`src/rtl/adc_spi_cfg_master_if.sv`:
```
// Command/response handshake between a register-access client and adc_spi_cfg_master.
// The master modport drives commands; the slave modport is the SPI initiator.
interface adc_spi_cfg_master_if;
    logic        cmd_valid;
    logic        cmd_ready;
    logic        cmd_rw;
    logic [1:0]  cmd_cs_mask;
    logic [12:0] cmd_addr;
    logic [7:0]  cmd_wdata;
    logic        rsp_valid;
    logic [7:0]  rsp_rdata;
    logic        rsp_err;
    logic        busy;

    modport master (
        output cmd_valid, cmd_rw, cmd_cs_mask, cmd_addr, cmd_wdata,
        input  cmd_ready, rsp_valid, rsp_rdata, rsp_err, busy
    );

    modport slave (
        input  cmd_valid, cmd_rw, cmd_cs_mask, cmd_addr, cmd_wdata,
        output cmd_ready, rsp_valid, rsp_rdata, rsp_err, busy
    );
endinterface

```
`src/rtl/adc_spi_cfg_master.sv`:
```
// 3-wire SPI initiator for the ADC A/B configuration ports: one 24-bit single-byte
// register frame per accepted command, with a registered response pulse.
module adc_spi_cfg_master #(
    parameter int unsigned CLK_DIV = 4
) (
    input  logic                       SYS_CLK,
    input  logic                       RESET_N,
    adc_spi_cfg_master_if.slave        cmd_if,
    output logic                       spi_sclk,
    output logic                       spi_sdio_o,
    output logic                       spi_sdio_oe,
    input  logic                       spi_sdio_i,
    output logic                       spi_cs_a_n,
    output logic                       spi_cs_b_n
);

    typedef enum logic [2:0] {StIdle, StSetup, StBitHi, StBitLo, StHold, StGap} state_e;

    localparam logic [8:0] HalfMax = 9'(CLK_DIV - 1);
    localparam logic [8:0] GapMax  = 9'(2 * CLK_DIV - 1);

    state_e      state_q, state_d;
    logic [8:0]  cnt_q, cnt_d;
    logic [4:0]  bit_q, bit_d;
    logic [22:0] frame_q, frame_d;
    logic        rw_q, rw_d;
    logic [1:0]  cs_q, cs_d;
    logic [7:0]  rd_q, rd_d;

    logic        sclk_q, sclk_d;
    logic        sdio_o_q, sdio_o_d;
    logic        sdio_oe_q, sdio_oe_d;
    logic        cs_a_n_q, cs_a_n_d;
    logic        cs_b_n_q, cs_b_n_d;
    logic        busy_q, busy_d;
    logic        cmd_ready_q, cmd_ready_d;
    logic        rsp_valid_q, rsp_valid_d;
    logic        rsp_err_q, rsp_err_d;
    logic [7:0]  rsp_rdata_q, rsp_rdata_d;

    logic accept, illegal, half_done, hi_end, last_bit, frame_active;

    assign accept    = cmd_if.cmd_valid && cmd_ready_q;
    assign illegal   = (cmd_if.cmd_cs_mask == 2'b00) ||
                       (cmd_if.cmd_rw && (cmd_if.cmd_cs_mask == 2'b11));
    assign half_done = (cnt_q == HalfMax);
    assign last_bit  = (bit_q == 5'd23);
    assign hi_end    = (state_q == StBitHi) && half_done;

    always_ff @(posedge SYS_CLK) begin
        if (!RESET_N) state_q <= StIdle;
        else          state_q <= state_d;
    end

    // The falling edge of bit 23 coincides with CS release, so BIT_HI 23 exits straight to GAP.
    always_comb begin
        state_d = state_q;
        case (state_q)
            StIdle:  if (accept && !illegal) state_d = StSetup;
            StSetup: if (half_done) state_d = StBitHi;
            StBitHi: if (half_done) state_d = last_bit ? StGap : StBitLo;
            StBitLo: if (half_done) state_d = StBitHi;
            StHold:  state_d = StGap;
            StGap:   if (cnt_q == GapMax) state_d = StIdle;
            default: state_d = StIdle;
        endcase
    end

    always_comb begin
        cnt_d       = ((state_d != state_q) || (state_q == StIdle)) ? 9'd0 : cnt_q + 9'd1;
        bit_d       = bit_q;
        frame_d     = frame_q;
        rw_d        = rw_q;
        cs_d        = cs_q;
        rd_d        = rd_q;
        sdio_o_d    = sdio_o_q;
        sdio_oe_d   = sdio_oe_q;
        rsp_valid_d = 1'b0;
        rsp_err_d   = rsp_err_q;
        rsp_rdata_d = rsp_rdata_q;

        if (accept) begin
            rw_d    = cmd_if.cmd_rw;
            cs_d    = cmd_if.cmd_cs_mask;
            bit_d   = 5'd0;
            frame_d = {2'b00, cmd_if.cmd_addr, cmd_if.cmd_wdata};
            if (illegal) begin
                rsp_valid_d = 1'b1;
                rsp_err_d   = 1'b1;
                rsp_rdata_d = 8'h00;
            end else begin
                sdio_o_d  = cmd_if.cmd_rw;
                sdio_oe_d = 1'b1;
            end
        end

        if ((state_q == StBitLo) && half_done) bit_d = bit_q + 5'd1;

        if (hi_end) begin
            frame_d  = {frame_q[21:0], 1'b0};
            sdio_o_d = frame_q[22];
            // Turn the line around before the ADC starts driving the data byte.
            if (rw_q && (bit_q == 5'd15)) sdio_oe_d = 1'b0;
            if (last_bit) begin
                rsp_valid_d = 1'b1;
                rsp_err_d   = 1'b0;
                rsp_rdata_d = rw_q ? rd_q : 8'h00;
            end
        end

        if ((state_q == StBitHi) && (cnt_q == 9'd0) && bit_q[4]) rd_d = {rd_q[6:0], spi_sdio_i};

        frame_active = (state_d == StSetup) || (state_d == StBitHi) || (state_d == StBitLo);
        if (!frame_active) begin
            sdio_o_d  = 1'b0;
            sdio_oe_d = 1'b0;
        end

        sclk_d      = (state_d == StBitHi);
        cs_a_n_d    = !(frame_active && cs_d[0]);
        cs_b_n_d    = !(frame_active && cs_d[1]);
        busy_d      = (state_d != StIdle);
        cmd_ready_d = (state_d == StIdle) && !accept;
    end

    always_ff @(posedge SYS_CLK) begin
        if (!RESET_N) begin
            cnt_q       <= '0;
            bit_q       <= '0;
            frame_q     <= '0;
            rw_q        <= 1'b0;
            cs_q        <= 2'b00;
            rd_q        <= 8'h00;
            sclk_q      <= 1'b0;
            sdio_o_q    <= 1'b0;
            sdio_oe_q   <= 1'b0;
            cs_a_n_q    <= 1'b1;
            cs_b_n_q    <= 1'b1;
            busy_q      <= 1'b0;
            cmd_ready_q <= 1'b1;
            rsp_valid_q <= 1'b0;
            rsp_err_q   <= 1'b0;
            rsp_rdata_q <= 8'h00;
        end else begin
            cnt_q       <= cnt_d;
            bit_q       <= bit_d;
            frame_q     <= frame_d;
            rw_q        <= rw_d;
            cs_q        <= cs_d;
            rd_q        <= rd_d;
            sclk_q      <= sclk_d;
            sdio_o_q    <= sdio_o_d;
            sdio_oe_q   <= sdio_oe_d;
            cs_a_n_q    <= cs_a_n_d;
            cs_b_n_q    <= cs_b_n_d;
            busy_q      <= busy_d;
            cmd_ready_q <= cmd_ready_d;
            rsp_valid_q <= rsp_valid_d;
            rsp_err_q   <= rsp_err_d;
            rsp_rdata_q <= rsp_rdata_d;
        end
    end

    assign spi_sclk         = sclk_q;
    assign spi_sdio_o       = sdio_o_q;
    assign spi_sdio_oe      = sdio_oe_q;
    assign spi_cs_a_n       = cs_a_n_q;
    assign spi_cs_b_n       = cs_b_n_q;
    assign cmd_if.cmd_ready = cmd_ready_q;
    assign cmd_if.busy      = busy_q;
    assign cmd_if.rsp_valid = rsp_valid_q;
    assign cmd_if.rsp_err   = rsp_err_q;
    assign cmd_if.rsp_rdata = rsp_rdata_q;

endmodule

```
`src/flat_wrapper.sv`:
```
// flat-port wrapper written by rule: the top's interface ports become plain ports
module adc_spi_cfg_master_flat 
#(
    parameter int unsigned CLK_DIV = 4
)
  (SYS_CLK, RESET_N, spi_sclk, spi_sdio_o, spi_sdio_oe, spi_sdio_i, spi_cs_a_n, spi_cs_b_n, cmd_if_cmd_valid, cmd_if_cmd_rw, cmd_if_cmd_cs_mask, cmd_if_cmd_addr, cmd_if_cmd_wdata, cmd_if_cmd_ready, cmd_if_rsp_valid, cmd_if_rsp_rdata, cmd_if_rsp_err, cmd_if_busy);
  adc_spi_cfg_master_if cmd_if_i ();
  input  logic SYS_CLK;
  input  logic RESET_N;
  output logic spi_sclk;
  output logic spi_sdio_o;
  output logic spi_sdio_oe;
  input  logic spi_sdio_i;
  output logic spi_cs_a_n;
  output logic spi_cs_b_n;
  input wire logic [$bits(cmd_if_i.cmd_valid)-1:0] cmd_if_cmd_valid;
  input wire logic [$bits(cmd_if_i.cmd_rw)-1:0] cmd_if_cmd_rw;
  input wire logic [$bits(cmd_if_i.cmd_cs_mask)-1:0] cmd_if_cmd_cs_mask;
  input wire logic [$bits(cmd_if_i.cmd_addr)-1:0] cmd_if_cmd_addr;
  input wire logic [$bits(cmd_if_i.cmd_wdata)-1:0] cmd_if_cmd_wdata;
  output wire logic [$bits(cmd_if_i.cmd_ready)-1:0] cmd_if_cmd_ready;
  output wire logic [$bits(cmd_if_i.rsp_valid)-1:0] cmd_if_rsp_valid;
  output wire logic [$bits(cmd_if_i.rsp_rdata)-1:0] cmd_if_rsp_rdata;
  output wire logic [$bits(cmd_if_i.rsp_err)-1:0] cmd_if_rsp_err;
  output wire logic [$bits(cmd_if_i.busy)-1:0] cmd_if_busy;
  assign cmd_if_i.cmd_valid = cmd_if_cmd_valid;
  assign cmd_if_i.cmd_rw = cmd_if_cmd_rw;
  assign cmd_if_i.cmd_cs_mask = cmd_if_cmd_cs_mask;
  assign cmd_if_i.cmd_addr = cmd_if_cmd_addr;
  assign cmd_if_i.cmd_wdata = cmd_if_cmd_wdata;
  assign cmd_if_cmd_ready = cmd_if_i.cmd_ready;
  assign cmd_if_rsp_valid = cmd_if_i.rsp_valid;
  assign cmd_if_rsp_rdata = cmd_if_i.rsp_rdata;
  assign cmd_if_rsp_err = cmd_if_i.rsp_err;
  assign cmd_if_busy = cmd_if_i.busy;
  adc_spi_cfg_master #(.CLK_DIV(CLK_DIV)) u_core (.SYS_CLK(SYS_CLK), .RESET_N(RESET_N), .cmd_if(cmd_if_i), .spi_sclk(spi_sclk), .spi_sdio_o(spi_sdio_o), .spi_sdio_oe(spi_sdio_oe), .spi_sdio_i(spi_sdio_i), .spi_cs_a_n(spi_cs_a_n), .spi_cs_b_n(spi_cs_b_n));
endmodule
```
`config.mk`:
```
export PLATFORM = ihp-sg13g2
export DESIGN_NAME = adc_spi_cfg_master_flat
export DESIGN_NICKNAME = d
export VERILOG_FILES = /design/src/rtl/adc_spi_cfg_master_if.sv /design/src/rtl/adc_spi_cfg_master.sv /design/src/flat_wrapper.sv
export SDC_FILE = /design/constraint.sdc
export NUM_CORES = 1
export LEC_CHECK = 0
export BUFFER_PORTS_ARGS = -buffer_cell sg13g2_buf_4
export CORE_MARGIN = 22
export CORE_UTILIZATION = 50
export CTS_BUF_LIST = sg13g2_buf_16
export CTS_CLUSTER_SIZE = 6
export DETAILED_ROUTE_END_ITERATION = 8
export PLACE_DENSITY = 0.72
export RECOVER_POWER = 50
export SLEW_MARGIN = 10
export SYNTH_ARGS = -nofsm -noshare
export SYNTH_HDL_FRONTEND = slang
export SYNTH_SLANG_ARGS = --single-unit
```
`constraint.sdc`:
```
create_clock -name SYS_CLK -period 3.4 [get_ports SYS_CLK]
set_input_delay 0.17 -clock SYS_CLK [delete_from_list [all_inputs] [get_ports SYS_CLK]]
set_output_delay 0.17 -clock SYS_CLK [all_outputs]
set_load 0.005 [all_outputs]
```
==> results of run 1 <==
-- Yosys cell counts (4+ instances only) --
cell type  number  share of area [%]
dfrbpq_1       68                 54
nor3_1         42                6.2
and2_1         35                5.1
nor2_1         34                4.0
a21oi_1        28                4.1
nand2_1        25                2.9
a221oi_1       23                5.4
buf_1          20                2.3
nand3_1        15                2.2
mux2_1          9                2.6
inv_1           7               0.62
o21ai_1         7                1.0
buf_2           6               0.88
xnor2_1         6                1.4
nand2b_1        5               0.73
nor4_1          5               0.88
and4_1          4               0.94
xor2_1          4               0.94
-- worst paths after layout --
kind                            cells past startpoint          startpoint                      end  slack (ns)
worst max register to register                      7     u_core.cnt_q[4]        u_core.frame_q[1]        1.52
worst min-delay path                                2             RESET_N  u_core.cmd_if.cmd_ready        0.13
worst max-delay path                                7     u_core.cnt_q[4]        u_core.frame_q[1]        1.52
worst min register to register                      2  u_core.frame_q[21]       u_core.frame_q[22]        0.29
-- layout make-up --
class / instances / area (um2)
fill: 575 / 4000
clock buffer: 17 / 771
tie: 68 / 494
clock inverter: 12 / 65.3
sequential: 68 / 3330
multi-input combinational: 261 / 2600
inverter: 7 / 38.1
timing repair buffer: 73 / 849
-- where the power goes --
part	switching [uW]	internal [uW]	total [uW]
Sequential	9.62	1110	1120
Clock	287	730	1020
Combinational	57.6	46.5	104
Total	354	1890	2240
-- layout by cell type, fill, tap and decap left out, drive strengths merged, types with 9 or more instances in the layout --
cell type	instances
mux2	9
tiehi	68
a221oi	23
inv	19
and2	35
nor2	34
nand3	15
nor3	44
nand2	25
a21oi	28
dfrbpq	68
dlygate4sd2	17
buf	73
-- cell families after synthesis --
| group | share of synthesized area [%] |
|---|---|
| xor gates and xnor gates | 2.35 |
| other | 0.117 |
| AOI/OAI and AO/OA | 10.9 |
| muxes | 2.64 |
| buffers and inverters | 3.84 |
| and+or+nand+nor | 26.3 |
| DFF | 53.8 |
-- per-stage QoR --
stage	setup WS, ns	cell area [um2]	std cells
global placement	1.84	7320	477
floorplan	2.17	6670	430
CTS	1.75	8160	506
finish	1.52	8150	506
global route	1.37	8150	506
detailed placement	1.77	7320	477
-- flip-flops by register name (all words and copies together) (netlist names), 2 cells and up --
name,cells
u_core.rd_q,8
u_core.cs_q,2
u_core.cnt_q,9
u_core.cmd_if.rsp_rdata,8
u_core.bit_q,5
u_core.frame_q,23
u_core.state_q,3
-- routing by layer --
layer	GRT usage, %	wire length (um)
Metal2	17.7	6430
Metal3	10.4	4930
Metal4	0	93
Metal5	0	0
==> results.tsv, run 1 <==
metric	value	unit
initial antenna violation count	0	
failing checks	max-fanout violations	
remaining global-route overflow	0	
post-CTS setup buffers	0	
GRT Overall Usage	6.81	%
CP Cell Sequence	or4_1 > nor3_1 > buf_1 > nand2_1 > buf_1 > nor2_1 > nor3_1	
Max Cap Violations	0	
peak supply drop	0.00594	V
Antenna Nets Post-Route	0	
largest net degree at the start of global routing	17	
Netlist Area Pre-Place	6190	um2
final period utilization	55.4	%
clock root cell	buf_16	
htree depth	4	
CTS resizes	0	
Slew Limit Fails	0	
Pwr Density	275	nW/um2
share of layout cells above drive strength 1	8.89	%
RSZ-0062 raised after global routing	false	
P&R area growth vs syn	31.8	%
global-route wire length before repair	18600	um
Wirelength per Cell	22.6	um
Pleak	0.304	uW
Die Wd	155	um
Reg clk slew, reported paths	0.02	ns
final WL	11500	um
CP startpoint kind	flop	
unique cell type count in the Yosys netlist	28	
number of I/O port buffers	44	
Initial Util	50.9	%
vias	2826	
kind of end point of the critical path	flop	
Post-synth top flop	dfrbpq_1	
First-pass DRT Iterations	4	
CP Max Fanout	8	
Worst Skew	0.00917	ns
minimum clock period	1.88	ns
n_taps	0	
Slew HR	78.7	%
Fmax	531	MHz
CP Buf/Inv Count	2	
Die ar.	24100	um2
final hold violation count	0	
max-fanout violation count	1	
Core Area	12200	um2
outcome	finished with violations	
final setup fails	0	
CTS Hold Bufs	0	
Clock Path Buffers	2	
Top delay family on crit path	simple AND/OR/NAND/NOR gates	
Vias/cell	5.58	
DRT iter0 DRCs	90	
Synth Area per Inst	17.0	um2
WP data required	3.48	ns
worst-skew pair later-pin latency	0.22	ns
final net count	524	
CTS Buf Count	17	
Total Power	2240	uW
num ports	45	
DRC viols	0	
die height	155	um
post-synthesis cell count	363	
post-synthesis register bit count	68	
row count	29	
vias in the first global route	3009	
hold slack	0.134	ns
Worst Max-Slew Pin Slew	0.535	ns
Synth Warn #	1	
Final Wtd Congestion	0.488	
final sum of negative setup slack	0	ns
clk sinks	68	
diode count	0	
TritonCTS clock tree	built	
Final Core Density	67.1	%
Crit-path slowest cell	nor3_1	
WP data arrival	1.97	ns
register area share after synthesis	53.8	%
Final HPWL DP	8770	um
CP max stage delay	0.45	ns
crit path kind	flop to flop	
Worst Hold Class	input port to flop	
Note: power is estimated with default switching activity, not from simulation.
==> inputs of run 2 (changes only) <==
Settings changed: ABC_AREA set to 1, PLACE_DENSITY 0.72 to 0.75.
Clock period 3.4 ns to 1.7 ns, I/O delays scaled along.
==> run 2 against run 1 <==
  * Clock skew fell by 0.0052 ns
  * Register-to-register slack got worse by 1.2 ns
  * Largest power group unchanged
  * Clock-buffer cell count did not move
  * Critical endpoint is now u_core.frame_q[17]
  * The flow still finishes with violations (max-fanout violations)
  * Die area fell by 1.7%
==> results.tsv, run 2 <==
metric	value	unit	change
outcome	finished with violations		
failing checks	max-fanout violations		
Pleak	0.277	uW	-9.1%
CP startpoint kind	flop		
Final HPWL DP	8590	um	-2.1%
CP Cell Sequence	inv_1 > nor2_1 > nand2_2 > nor2_2 > nand2_2 > buf_1 > buf_1 > and3_1 > a21oi_1 > a21oi_1		
Vias/cell	5.51		-1.4%
Slew Limit Fails	0		unchanged
Netlist Area Pre-Place	6040	um2	-2.3%
initial antenna violation count	0		unchanged
simple-gate share of the synthesized area	24.3	%	-2.0 points
htree depth	4		unchanged
clk sinks	68		unchanged
unique cell type count in the Yosys netlist	26		-7.1%
share of layout cells above drive strength 1	10.9	%	+2.0 points
most frequent cell after synthesis	dfrbpq_1		
Die ar.	23700	um2	-1.7%
largest net degree at the start of global routing	17		unchanged
Hold Startpoint	spi_sdio_i		
Reg clk slew, reported paths	0.02	ns	about the same
biggest regs	u_core.frame_q x23, u_core.cnt_q x9		
CP Max Fanout	8		unchanged
Biggest register	u_core.frame_q		
layout filler cell count	536		-6.8%
Post-synth top flop	dfrbpq_1		
crit path kind	flop to flop		
final sum of negative setup slack	0	ns	unchanged
vias in the first global route	2975		-1.1%
largest family of logic cells by synthesized area	simple AND/OR/NAND/NOR gates		
die height	154	um	-0.85%
Worst Skew	0.00400	ns	-0.00518 ns
final net count	541		+3.2%
Core Area	11600	um2	-4.7%
remaining global-route overflow	0		unchanged
DRT iter0 DRCs	141		+57%
Synth area leader	dfrbpq_1		
WP data required	1.79	ns	-1.69 ns
Initial Util	52.2	%	+1.3 points
CTS resizes	0		unchanged
vias	2880		+1.9%
Synth Warn #	1		unchanged
WP data arrival	1.52	ns	-0.45 ns
peak supply drop	0.0141	V	+140%
Crit-path slowest cell	dfrbpq_1		
clock root cell	buf_16		
P&R area growth vs syn	32.7	%	
final hold violation count	0		unchanged
hold slack	0.0910	ns	-0.0430 ns
XOR/XNOR Fraction of Synth Area	1.68	%	-0.66 points
top-area cell type share of the netlist area	55.1	%	+1.3 points
Total Power	4500	uW	+100%
Critical R2R Launch	u_core.state_q[1]		
leading cell types in the layout, fill and taps excluded	dfrbpq_1 (68), tiehi (68), nand2_1 (54)		
Pwr Density	561	nW/um2	+100%
minimum clock period	1.43	ns	-0.455 ns
Clock Path Buffers	2		unchanged
Antenna Nets Post-Route	0		unchanged
crit path from	u_core.state_q[1]		
number of I/O port buffers	44		unchanged
Max Cap Violations	0		unchanged
final WL	11200	um	-2.2%
post-synthesis cell count	378		+4.1%
Synth Area per Inst	16.0	um2	-6.2%
CTS Hold Bufs	0		unchanged
worst-skew pair later-pin latency	0.21	ns	about the same
Worst Hold Class	input port to flop		
final setup fails	0		unchanged
n_taps	0		unchanged
Wirelength per Cell	21.4	um	-5.4%
post-synthesis mux area share	0	%	-2.6 points
final period utilization	84.1	%	+29 points
compound-gate portion of the synthesized area	13.3	%	+2.4 points
RSZ-0062 raised after global routing	false		
CTS Buf Count	17		unchanged
global-route wire length before repair	18000	um	-3.4%
Largest register FFs	23		unchanged
row count	28		-3.4%
First-pass DRT Iterations	4		unchanged
diode count	0		unchanged
GRT Overall Usage	6.76	%	-0.048 points
Slew HR	89.7	%	+11 points
num ports	45		unchanged
CP max stage delay	0.20	ns	-0.25 ns
register area share after synthesis	55.1	%	+1.3 points
post-synthesis register bit count	68		unchanged
kind of end point of the critical path	flop		
Worst Max-Slew Pin Slew	0.259	ns	-0.276 ns
top cells by area, synth	dfrbpq_1 (55%), a21oi_1 (6.9%), nand2_1 (6.4%)		
DRC viols	0		unchanged
TritonCTS clock tree	built		
Die Wd	154	um	-0.85%
Final Core Density	69.2	%	+2.2 points
Fmax	700	MHz	+32%
post-CTS setup buffers	0		unchanged
list of most frequent post-synthesis cells	dfrbpq_1 (68), nand2_1 (53), a21oi_1 (46)		
Final Wtd Congestion	0.516		+5.8%
max-fanout violation count	1		unchanged
-- run 2: area by class of cell --
cell class	count	area, um2	area share, %
clock buffer	17	771	9.62
timing repair buffer	69	820	10.2
sequential	68	3330	41.5
clock inverter	12	65.3	0.814
tie	68	494	6.15
inverter	32	174	2.17
multi-input combinational	257	2360	29.5
-- run 2: through the flow --
stage | cell area (um2) | setup slack (ns) | cells
after floorplan | 6530 | 0.631 | 445
after CTS | 8030 | 0.272 | 523
after global placement | 7190 | 0.419 | 494
after detailed placement | 7190 | 0.305 | 494
final | 8020 | 0.271 | 523
after global routing | 8020 | 0.135 | 523
-- run 2: power breakdown --
group	internal, uW	switching, uW
clock network	1460	569
logic	95.6	124
registers	2230	19.2
-- run 2: final timing paths --
check,end,slack (ns),cells after the start
worst min-delay path,u_core.rd_q[0],0.09,3
worst max register to register,u_core.frame_q[17],0.27,10
worst min register to register,u_core.rd_q[3],0.30,2
worst max-delay path,u_core.frame_q[17],0.27,10
-- run 2: metal layers --
metal	wire length [um]	part of all wire, %	track usage [%]
Metal2	5970	53	17.3
Metal5	0	0	0
Metal4	408	3.6	0.175
Metal3	4820	43	10.5
-- run 2: kinds of logic (layout without fill, tap and decap cells) --
family                    Yosys count  in the layout
other                               1             68
AOI/OAI and AO/OA                  80             80
buffers and inverters              52            130
xor gates and xnor gates            7              7
and+or+nand+nor                   170            170
DFF                                68             68
-- run 2: critical path, delay by kind of cell, from the launching register on --
family | cells | cell delay (ns)
AND/OR/NAND/NOR | 5 | 0.57
buffers and inverters | 3 | 0.39
flip-flops | 1 | 0.20
AO/OA/AOI/OAI | 2 | 0.14
==> inputs of run 3 (changes only) <==
Clock period 1.7 ns to 1.3 ns, I/O delays scaled along.
==> run 3 against run 2 <==
  * The run still ends with max-fanout violations unresolved
  * Clock power rose by 31%
  * Register-to-register slack worse by 0.24 ns
  * Global-route usage increased by 0.56 points
  * Worst setup slack got worse by 0.24 ns
  * Sequential share of layout area down 1.0 points
  * Maximum frequency is 12% higher
  * Sequential cell count stayed put
  * Critical path type unchanged
  * Critical endpoint is now u_core.cnt_q[4]
  * Highest routed layer is now Metal5
==> results.tsv, run 3 (same netlist as run 2, synthesis figures left out) <==
metric	value	unit	change
CTS Buf Count	17		unchanged
CP Cell Sequence	nor2_2 > nand2_2 > nor2_1 > nand2_1 > nand2_2 > nand3_1 > a21oi_1 > nand3_1 > buf_4 > nor2b_1		
Worst Max-Slew Pin Slew	0.219	ns	-0.0391 ns
CP Max Fanout	8		unchanged
kind of end point of the critical path	flop		
remaining global-route overflow	0		unchanged
htree depth	4		unchanged
clk sinks	68		unchanged
final period utilization	97.8	%	+14 points
initial antenna violation count	0		unchanged
Pleak	0.268	uW	-3.1%
clock root cell	buf_16		
final setup fails	0		unchanged
share of layout cells above drive strength 1	14.2	%	+3.3 points
global-route wire length before repair	19500	um	+8.3%
P&R area growth vs syn	36.1	%	
die height	154	um	unchanged
final hold violation count	0		unchanged
peak supply drop	0.0110	V	-22%
final non-filler cell total	542		+3.6%
Largest register FFs	23		unchanged
Reg clk slew, reported paths	0.02	ns	about the same
Final Wtd Congestion	0.522		+1.1%
FF/Latch Area	3330	um2	unchanged
largest net degree at the start of global routing	17		unchanged
Post-Place Worst Slack	-0.00399	ns	-0.309 ns
Crit-path slowest cell	dfrbpq_1		
TritonCTS clock tree	built		
row count	28		unchanged
Worst Hold Class	input port to flop		
DRC viols	0		unchanged
Final HPWL DP	9010	um	+4.9%
layout filler cell count	531		-0.93%
worst-skew pair later-pin latency	0.21	ns	about the same
leading cell types in the layout, fill and taps excluded	dfrbpq_1 (68), tiehi (68), nand2_1 (51)		
CP Buf/Inv Count	1		-2
Placed Area	7280	um2	+1.3%
Worst Skew	0.00429	ns	+0.000293 ns
Initial Util	52.2	%	unchanged
vias in the first global route	3031		+1.9%
Slew Limit Fails	0		unchanged
minimum clock period	1.27	ns	-0.157 ns
Die Wd	154	um	unchanged
Biggest register	u_core.frame_q		
final sum of negative setup slack	0	ns	unchanged
num ports	45		unchanged
final net count	560		+3.5%
GRT Overall Usage	7.32	%	+0.56 points
First-pass DRT Iterations	4		unchanged
n_taps	0		unchanged
final WL	12300	um	+10%
CP startpoint kind	flop		
Top delay family on crit path	simple AND/OR/NAND/NOR gates		
Antenna Nets Post-Route	0		unchanged
Final Core Density	71.0	%	+1.8 points
Slew HR	91.2	%	+1.6 points
Clock Path Buffers	2		unchanged
final instance area	8220	um2	+2.6%
Core Area	11600	um2	unchanged
final setup margin	0.0281	ns	-0.243 ns
Max Cap Violations	0		unchanged
Placed Cells	506		+2.4%
Pwr Density	720	nW/um2	+28%
biggest regs	u_core.frame_q x23, u_core.cnt_q x9		
Vias/cell	5.51		about the same
RSZ-0062 raised after global routing	true		
Wirelength per Cell	22.8	um	+6.3%
diode count	0		unchanged
WP data required	1.38	ns	-0.41 ns
vias	2986		+3.7%
CTS Hold Bufs	0		unchanged
DRT iter0 DRCs	230		+63%
Die ar.	23700	um2	unchanged
max-fanout violation count	1		unchanged
number of I/O port buffers	44		unchanged
Fmax	786	MHz	+12%
crit path kind	flop to flop		
CP max stage delay	0.19	ns	about the same
outcome	finished with violations		
area of the multi-input gates	2400	um2	+1.3%
failing checks	max-fanout violations		
WP data arrival	1.35	ns	-0.17 ns
-- run 3: metrics by stage --
stage	total power, uW	hold slack, ns
after floorplan	3130	0.191
after global placement	3250	0.272
after detailed placement	3260	0.275
after CTS	5940	0.0487
after global routing	6070	0.0576
final	5920	0.0591
-- run 3: what timing repair did --
item / in CTS / in global routing
setup endpoints to repair: 15 / 39
setup buffers: 4 / 3
pin swaps: 3 / 4
resized for setup: 1 / 17
-- run 3: area by class of cell --
type | count | share of cell area, %
flip-flops and latches | 68 | 40.5
multi-input cells | 257 | 29.1
repair buffers | 88 | 12.1
clock buffers | 17 | 9.38
tie cells | 68 | 6.00
inverters | 32 | 2.12
clock inverters | 12 | 0.794
-- run 3: worst min-delay path, delay by kind of cell --
family,cells,cell delay (ns)
compound gates,2,0.11
buf+inv,1,0.06
-- run 3: power by group --
part / internal (uW) / total [uW] / switching (uW)
registers: 2920 / 2950 / 25.5
clock network: 1910 / 2660 / 751
logic: 135 / 311 / 176
-- run 3: path summary, 6_finish.rpt --
path,endpoint,slack (ns),start,cells past startpoint
worst max register to register,u_core.cnt_q[4],0.03,u_core.cnt_q[4],10
worst max-delay path,u_core.cnt_q[4],0.03,u_core.cnt_q[4],10
worst min-delay path,u_core.rd_q[0],0.06,spi_sdio_i,3
worst min register to register,u_core.cmd_if.rsp_rdata[3],0.30,u_core.cmd_if.rsp_rdata[3],2
-- run 3: layer usage --
metal	global-route usage (%)	wire (um)
Metal5	0	17
Metal2	20.1	7000
Metal3	10.2	4830
Metal4	0.194	483
